File: config.mk
export PLATFORM = ihp-sg13g2
export DESIGN_NAME = rst_req_ctrl_flat
export DESIGN_NICKNAME = d
export VERILOG_FILES = /design/src/rtl/rst_req_ctrl_if.sv /design/src/rtl/rst_req_ctrl.sv /design/src/flat_wrapper.sv
export SDC_FILE = /design/constraint.sdc
export NUM_CORES = 1
export LEC_CHECK = 0
export ABC_AREA = 1
export BUFFER_PORTS_ARGS = -buffer_cell sg13g2_buf_2
export CORE_AREA = 20 20 83 86
export CTS_CLUSTER_SIZE = 4
export DETAILED_ROUTE_END_ITERATION = 16
export DIE_AREA = 0 0 103 106
export SETUP_SLACK_MARGIN = 0.4
export SYNTH_ARGS = -nofsm -noshare
export SYNTH_HDL_FRONTEND = slang
export SYNTH_SLANG_ARGS = --single-unit
export TNS_END_PERCENT = 100
File: constraint.sdc
create_clock -name ref_clk_i -period 1.5 [get_ports ref_clk_i]
set_clock_uncertainty 0.15 [all_clocks]
set_input_delay 0.15 -clock ref_clk_i [delete_from_list [all_inputs] [get_ports ref_clk_i]]
set_output_delay 0.15 -clock ref_clk_i [all_outputs]
set_load 0.01 [all_outputs]
File: src/rtl/rst_req_ctrl_if.sv
// Handshake bundle between a reset-request source and rst_req_ctrl.
// Requests flow in; the registered reset request and status flow out.
interface rst_req_ctrl_if;
    logic       sw_req_i;
    logic       hw_req_i;
    logic       clr_cause_i;
    logic       arst_req_o;
    logic       busy_o;
    logic       done_o;
    logic [1:0] cause_o;

    modport master (
        output sw_req_i,
        output hw_req_i,
        output clr_cause_i,
        input  arst_req_o,
        input  busy_o,
        input  done_o,
        input  cause_o
    );

    modport slave (
        input  sw_req_i,
        input  hw_req_i,
        input  clr_cause_i,
        output arst_req_o,
        output busy_o,
        output done_o,
        output cause_o
    );
endinterface

File: src/rtl/rst_req_ctrl.sv
// Reset request controller: stretches sw/hw requests into a fixed-width
// reset pulse followed by a mandatory cooldown window.
module rst_req_ctrl #(
    parameter int unsigned HOLD_CYCLES     = 16,
    parameter int unsigned COOLDOWN_CYCLES = 8
) (
    input logic           ref_clk_i,
    input logic           arst_ni,
    rst_req_ctrl_if.slave bus
);
    typedef enum logic [1:0] {
        IDLE     = 2'd0,
        ASSERT   = 2'd1,
        COOLDOWN = 2'd2
    } state_e;

    localparam logic [7:0] HOLD_LD = 8'(HOLD_CYCLES - 1);
    localparam logic [7:0] COOL_LD = 8'(COOLDOWN_CYCLES - 1);

    state_e     state_q, state_d;
    logic [7:0] cnt_q, cnt_d;
    logic       sw_q;
    logic       pend_q, pend_d;
    logic [1:0] cause_q, cause_d;

    logic sw_ev;
    logic hw;
    logic cnt_zero;
    logic enter;

    assign sw_ev    = bus.sw_req_i & ~sw_q;
    assign hw       = bus.hw_req_i;
    assign cnt_zero = (cnt_q == 8'd0);
    // Extensions (ASSERT->ASSERT) are not entries and leave cause alone
    assign enter    = (state_d == ASSERT) && (state_q != ASSERT);

    always_ff @(posedge ref_clk_i or negedge arst_ni) begin
        if (!arst_ni) begin
            state_q <= IDLE;
        end else begin
            state_q <= state_d;
        end
    end

    always_comb begin
        state_d = state_q;
        unique case (state_q)
            IDLE: begin
                if (sw_ev || hw) state_d = ASSERT;
            end
            ASSERT: begin
                if (cnt_zero && !hw) state_d = COOLDOWN;
            end
            COOLDOWN: begin
                if (cnt_zero) begin
                    if (pend_q || hw || sw_ev) state_d = ASSERT;
                    else                       state_d = IDLE;
                end
            end
            default: state_d = IDLE;
        endcase
    end

    always_comb begin
        cnt_d  = cnt_q;
        pend_d = pend_q;
        unique case (state_q)
            IDLE: begin
                if (enter) cnt_d = HOLD_LD;
            end
            ASSERT: begin
                if (!cnt_zero) cnt_d = cnt_q - 8'd1;
                else if (hw)   cnt_d = HOLD_LD;
                else           cnt_d = COOL_LD;
            end
            COOLDOWN: begin
                if (!cnt_zero) begin
                    cnt_d = cnt_q - 8'd1;
                    if (sw_ev) pend_d = 1'b1;
                end else begin
                    cnt_d  = enter ? HOLD_LD : 8'd0;
                    pend_d = 1'b0;
                end
            end
            default: begin
                cnt_d  = 8'd0;
                pend_d = 1'b0;
            end
        endcase
        // A same-cycle set beats the clear
        cause_d = (cause_q & ~{2{bus.clr_cause_i}})
                | {enter & hw, enter & (sw_ev | pend_q)};
    end

    // Delay flop resets high so a level held across reset is not an edge
    always_ff @(posedge ref_clk_i or negedge arst_ni) begin
        if (!arst_ni) begin
            cnt_q   <= 8'd0;
            sw_q    <= 1'b1;
            pend_q  <= 1'b0;
            cause_q <= 2'b00;
        end else begin
            cnt_q   <= cnt_d;
            sw_q    <= bus.sw_req_i;
            pend_q  <= pend_d;
            cause_q <= cause_d;
        end
    end

    always_comb begin
        bus.arst_req_o = (state_q == ASSERT);
        bus.busy_o     = (state_q != IDLE);
        bus.done_o     = (state_q == COOLDOWN) && cnt_zero;
        bus.cause_o    = cause_q;
    end
endmodule
File: src/flat_wrapper.sv
// flat-port wrapper written by rule: the top's interface ports become plain ports
module rst_req_ctrl_flat 
#(
    parameter int unsigned HOLD_CYCLES     = 16,
    parameter int unsigned COOLDOWN_CYCLES = 8
)
  (ref_clk_i, arst_ni, bus_sw_req_i, bus_hw_req_i, bus_clr_cause_i, bus_arst_req_o, bus_busy_o, bus_done_o, bus_cause_o);
  rst_req_ctrl_if bus_i ();
  input logic ref_clk_i;
  input logic arst_ni;
  input wire logic [$bits(bus_i.sw_req_i)-1:0] bus_sw_req_i;
  input wire logic [$bits(bus_i.hw_req_i)-1:0] bus_hw_req_i;
  input wire logic [$bits(bus_i.clr_cause_i)-1:0] bus_clr_cause_i;
  output wire logic [$bits(bus_i.arst_req_o)-1:0] bus_arst_req_o;
  output wire logic [$bits(bus_i.busy_o)-1:0] bus_busy_o;
  output wire logic [$bits(bus_i.done_o)-1:0] bus_done_o;
  output wire logic [$bits(bus_i.cause_o)-1:0] bus_cause_o;
  assign bus_i.sw_req_i = bus_sw_req_i;
  assign bus_i.hw_req_i = bus_hw_req_i;
  assign bus_i.clr_cause_i = bus_clr_cause_i;
  assign bus_arst_req_o = bus_i.arst_req_o;
  assign bus_busy_o = bus_i.busy_o;
  assign bus_done_o = bus_i.done_o;
  assign bus_cause_o = bus_i.cause_o;
  rst_req_ctrl #(.HOLD_CYCLES(HOLD_CYCLES), .COOLDOWN_CYCLES(COOLDOWN_CYCLES)) u_core (.ref_clk_i(ref_clk_i), .arst_ni(arst_ni), .bus(bus_i));
endmodule
Word level (Yosys, flattened, before mapping). Cells that the tools add are included.

Flip-flop bits (word level): 14. Input bits: 5. Output and inout bits: 5. Word-level logic and storage cells: 47.

Add/sub/neg operators: 1. Eq/ne operators: 6. Multiplexer cells: 14. Bitwise logic cells: 9. Reduce and logical (&&, ||, !) cells: 12.

Operators with widths (number): 8-bit 2-to-1 mux (3); 8-bit one-hot mux with 3 select lines (1); 8-bit logical NOT (1); 4-bit 2-to-1 mux (2); 8-bit by 1-bit subtractor with 8-bit output, second input constant (1); 2-bit 2-to-1 mux (3); 2-bit one-hot mux with 3 select lines (1); 2-bit by 1-bit == test with 1-bit output, second input constant (2); 2-bit by 1-bit inequality test with 1-bit output, second input constant (2); 1-bit bitwise AND (3); 1-bit logical AND (3); 1-bit logical OR (3); 1-bit 2-to-1 mux (3); 3-bit by 1-bit inequality test with 1-bit output, second input constant (1); 2-bit bitwise AND (1); 2-bit == test, second input constant (1); 2-bit logical NOT (1); 1-bit NOT (2); 2-bit NOT (1); 2-bit bitwise OR (1); 1-bit one-hot mux with 2 select lines (1); 2-bit AND reduction (1); 2-bit nonzero test (1); 2-bit OR reduction (1); other kinds (2) (2).

Logic depth before layout (Yosys ltp).
Depth after elaboration: 11. Depth in mapped cells: 11.

Worst setup path before layout. OpenSTA, ideal clock, no wires.

Path kind: register to register. From: reg u_core.cnt_q[1]. To: reg u_core.cnt_q[1]. Setup time: 0.117 ns. Arrival time: 1.192 ns. Data required time: 1.233 ns. Path slack: 0.041 ns. Cell stages (with the launch flop): 12. Period minus slack after synthesis: 1.459 ns. Cell sequence: dfrbpq_1 nor2_2 nand3_1 nor3_2 nand3_1 nor2_2 nand2_2 nand2_2 nor2_2 nor2_2 nand2_1 nand2_1.

Longest elaborated chain between the ends: 9. Elaborated cells on any way between the ends: 13. Classes of those cells: 1 x add/sub; 2 x eq/ne; 7 x mux; 3 x reduce/logical.

RTL lines: from (decl) (line rst_req_ctrl.sv:21) `logic [7:0] cnt_q, cnt_d;`; from (signal assigned) (line rst_req_ctrl.sv:103) `cnt_q <= cnt_d;`; 8-bit logical NOT (line rst_req_ctrl.sv:33) `assign cnt_zero = (cnt_q == 8'd0);`; 1-bit logical AND (line rst_req_ctrl.sv:52) `if (cnt_zero && !hw) state_d = COOLDOWN;`; 2-bit 2-to-1 mux (line rst_req_ctrl.sv:52); 2-bit one-hot mux with 3 select lines (line rst_req_ctrl.sv:47) `unique case (state_q)`; 2-bit by 1-bit == test with 1-bit output (line rst_req_ctrl.sv:35) `assign enter = (state_d == ASSERT) && (state_q != ASSERT);`; 1-bit logical AND (line rst_req_ctrl.sv:35); 4-bit 2-to-1 mux (line rst_req_ctrl.sv:81) `cnt_d = enter ? HOLD_LD : 8'd0;`; 8-bit 2-to-1 mux (line rst_req_ctrl.sv:77) `if (!cnt_zero) begin`; 8-bit one-hot mux with 3 select lines (line rst_req_ctrl.sv:67) `unique case (state_q)`.

Several ways; a longest one is shown, not always the timed one. A chain may end at the register's enable or synchronous reset.

Worst setup path in the final report.
From: reg u_core.cnt_q[1]. To: reg u_core.cnt_q[2].

Same word-level chain as after synthesis.

==> summary.md <==
| Metric | Value |
|---|---|
| Clock network fraction of design power | 0.202 |
| Vias | 760 |
| DR WL Metal3 | between 1 and 1.5 mm |
| First-pass GRT wire length | 4.665 mm |
| Mapped Nets | around 100 |
| Post-synthesis xor/xnor area fraction | 0.03137 |
| Num CTS Buffers | 3 |
| Fin area | between 1500 and 2000 um^2 |
| Worst Path Max Fanout | 2 |
| Hold Fails Final Rpt | 0 |
| Status | finished, final reports clean |
| Multi-input logic area | approximately 630 um^2 |
| Worst-skew pair later-pin latency | between 0.15 and 0.2 ns |
| Commonest non-fill, non-tap cell in the layout | buf_1 |
| Detailed placement HPWL | just under 2 mm |
| Synth top area share | 0.4941 |
| Power per cell area | about 360 nW/um^2 |
| Largest net degree at the start of global routing | 9 |
| Clock transition at path regs | approximately 0.08 ns |
| Initial drt markers | 59 |
| YS warnings | 1 |
| Initial core utilization | 0.3678 |
| Clock sink total | 14 |
| Max Freq | about 0.71 GHz |
| Die height | approximately 110 um |
| Tmin final | 1.410 ns |
| Die ar. | around 11000 um^2 |
| Critical Path RT | around 1.4 ns |
| Switching Share | 0.1394 |
| Top cells by area, synth | dfrbpq_1 (49%), inv_1 (7.1%), nand2_1 (6.8%) |
| Peak supply drop | 2.208 mV |
| Remaining DRCs | 0 |
| CTS root buffer | buf_2 |
| Hold crit path type | in2reg |
| Storage cell area | 694.9 um^2 |
| Synth Area per Inst | roughly 14 um^2 |
| Max incr delay on CP | approximately 0.21 ns |
| CP endpoint kind | register |
| Internal power | ~0.00053 W |
| Most frequent CP cell | buf_1 |
| Routed wl Metal4 | approximately 150 um |
| CTS tree | built |
| Relative slew slack | 0.9111 |
| Total leakage power | approximately 140 nW |
| Crit path cell chain | nor2_2 > buf_1 > buf_1 > buf_1 > buf_1 > buf_1 > buf_1 > buf_1 > xnor2_1 > a21o_1 > nor2b_1 > nor2b_2 |
| Metal2 Wirelength | about 1.7 mm |
| Cell variety after synth | 18 |
| Routed Wire Length | about 2.8 mm |
| Post-DP Area | approximately 1500 um^2 |
| N_taps | 0 |
| Mux cell area share after synthesis | 0 |
| Vias in the first global route | approximately 740 |
| Logic pwr share | 0.026 |
| Complex-gate fraction of the synthesized area | 0.1595 |
| Initial antenna violation count | 0 |
| N_diodes | 0 |
| Remaining Overflow, GRT | 0 |
| #FFs+latches synth | 14 |
| Worst setup path class | reg2reg |
| Final nets | 139 |
| Final-report max-slew violation count | 0 |
| Via density | 5.714 |
| First-pass iteration count of the detailed router | 4 |
| Share of post-route cells with drive strength above 1 | 0.2857 |
| Synth Cell Area | about 1400 um^2 |
| Final setup fails | 0 |
| Layout area overhead | 24.97% |
| # rows | 16 |
| Fin crit share | 0.9398 |
| Longest Clk Path Bufs | 2 |
| Commonest cells after routing, fill and taps aside | buf_1 (20), inv_1 (14), buf_2 (13), o21ai_1 (10) |
| Core Region | 3774 um^2 |
| Slowest-stage cell, CP | dfrbpq_2 |
| Slew of the pin with the lowest slew margin | 0.2230 ns |
| Fin util | 0.4596 |
| Sequential share of the synthesized area | 0.4941 |
| Largest family of logic cells by synthesized area | simple AND/OR/NAND/NOR gates |
| IO Pins | 10 |
| RSZ-0062 raised after global routing | true |
| Critical Path AT | around 1.3 ns |
| Startpoint Class | register |
| Syn Inst Count | between 90 and 100 |
| Die W | 103 um |
| Post-route ant nets | 0 |
| Max-fanout violation count | 0 |
| Final Total Pwr | 0.0006212 W |
| I/O Buffers | 9 |
| H-tree levels | 1 |
| Yosys top cell by area | dfrbpq_1 |
| Seq pwr share | 0.772 |
| Total GRT Usage | 0.03892 |
| Gp weighted congestion | between 0.4 and 0.5 |
| DR WL/cell | 21.28 um |
| Max cap viols | 0 |
| Simple-gate share of the synthesized area | 0.2392 |
| Fillers | around 230 |
| NetSw | 0.00008660 W |
-- critical path: cells and delay by family, from the launching register on --
family,cells,cell delay (ns)
AND/OR/NAND/NOR,3,0.23
AO/OA/AOI/OAI,1,0.14
XOR/XNOR,1,0.13
buffers and inverters,7,0.45
flip-flops,1,0.21
-- state kept, by name (all words and copies together), names as in the netlist --
name,flops
u_core.bus.cause_o,2
u_core.cnt_q,8
u_core.pend_q,1
u_core.state_q,2
u_core.sw_q,1
-- final timing paths --
| path | startpoint | endpoint | slack, ns | depth (start not counted) |
|---|---|---|---|---|
| worst min register to register | u_core.bus.cause_o[1] | u_core.bus.cause_o[1] | 0.16 | 2 |
| min in group asynchronous | arst_ni | u_core.state_q[1] | 0.05 | 1 |
| worst max-delay path | u_core.cnt_q[1] | u_core.cnt_q[2] | 0.09 | 12 |
| worst min-delay path | bus_hw_req_i | u_core.bus.cause_o[1] | 0.02 | 3 |
| worst max register to register | u_core.cnt_q[1] | u_core.cnt_q[2] | 0.09 | 12 |
| max in group asynchronous | arst_ni | u_core.state_q[0] | 0.86 | 2 |
-- power by group through the flow --
stage | registers [W] | clock network [W] | logic [W]
floorplan | 0.000489 | 0 | 0.00000300
global placement | 0.000489 | 0 | 0.0000127
detailed placement | 0.000489 | 0 | 0.0000131
CTS | 0.000479 | 0.000130 | 0.0000161
global route | 0.000478 | 0.000140 | 0.0000182
finish | 0.000480 | 0.000125 | 0.0000161
-- per-layer routing --
| metal | vias up | track usage | part of all wire |
|---|---|---|---|
| Metal1 | 393 | - | - |
| Metal2 | 336 | 0.1145 | 0.58 |
| Metal3 | 31 | 0.05102 | 0.36 |
| Metal4 | 0 | 0 | 0.052 |
| Metal5 | - | 0 | 0 |
-- synth_stat cells --
master / number
nor2_2: 4
xnor2_1: 3
o21ai_1: 10
nor3_1: 1
nand2b_1: 3
a21o_1: 2
a21oi_1: 10
nor2_1: 9
nand2_1: 13
a221oi_1: 1
inv_1: 18
nand3_1: 3
and2_1: 1
nand2_2: 2
nor3_2: 1
inv_2: 1
nor2b_1: 2
dfrbpq_1: 14
-- layout make-up --
type | count | share of cell area
inverters | 19 | 0.06695
repair buffers | 31 | 0.1506
flip-flops and latches | 14 | 0.4006
multi-input cells | 65 | 0.3619
clock buffers | 4 | 0.01987
-- what timing repair did --
item | CTS | global route
pin swaps | 8 | 11
hold buffers | 2 | 0
endpoints found under the hold margin | 2 | 0
setup endpoints to repair | 14 | 16
setup buffers | 13 | 3
resized for setup | 4 | 13
-- logic make-up (layout without fill, tap and decap cells) --
logic type	Yosys count	in the layout
xor gates and xnor gates	3	3
and+or+nand+nor	39	39
AOI/OAI and AO/OA	23	23
buffers and inverters	19	54
DFF	14	14
-- stage by stage --
| stage | hold slack (ns) | worst slack, ns | cells | setup TNS (ns) |
|---|---|---|---|---|
| 2_1_floorplan | 0.05084 | 0.04984 | 98 | 0 |
| 3_3_place_gp | 0.1169 | 0.1880 | 111 | 0 |
| 3_5_place_dp | 0.1246 | 0.1366 | 111 | 0 |
| 4_1_cts | 0.01598 | 0.1189 | 130 | 0 |
| 5_1_grt | 0.02561 | -0.01152 | 133 | -0.01152 |
| 6_report | 0.02299 | 0.09032 | 133 | 0 |
(Power assumes the default switching activity.)
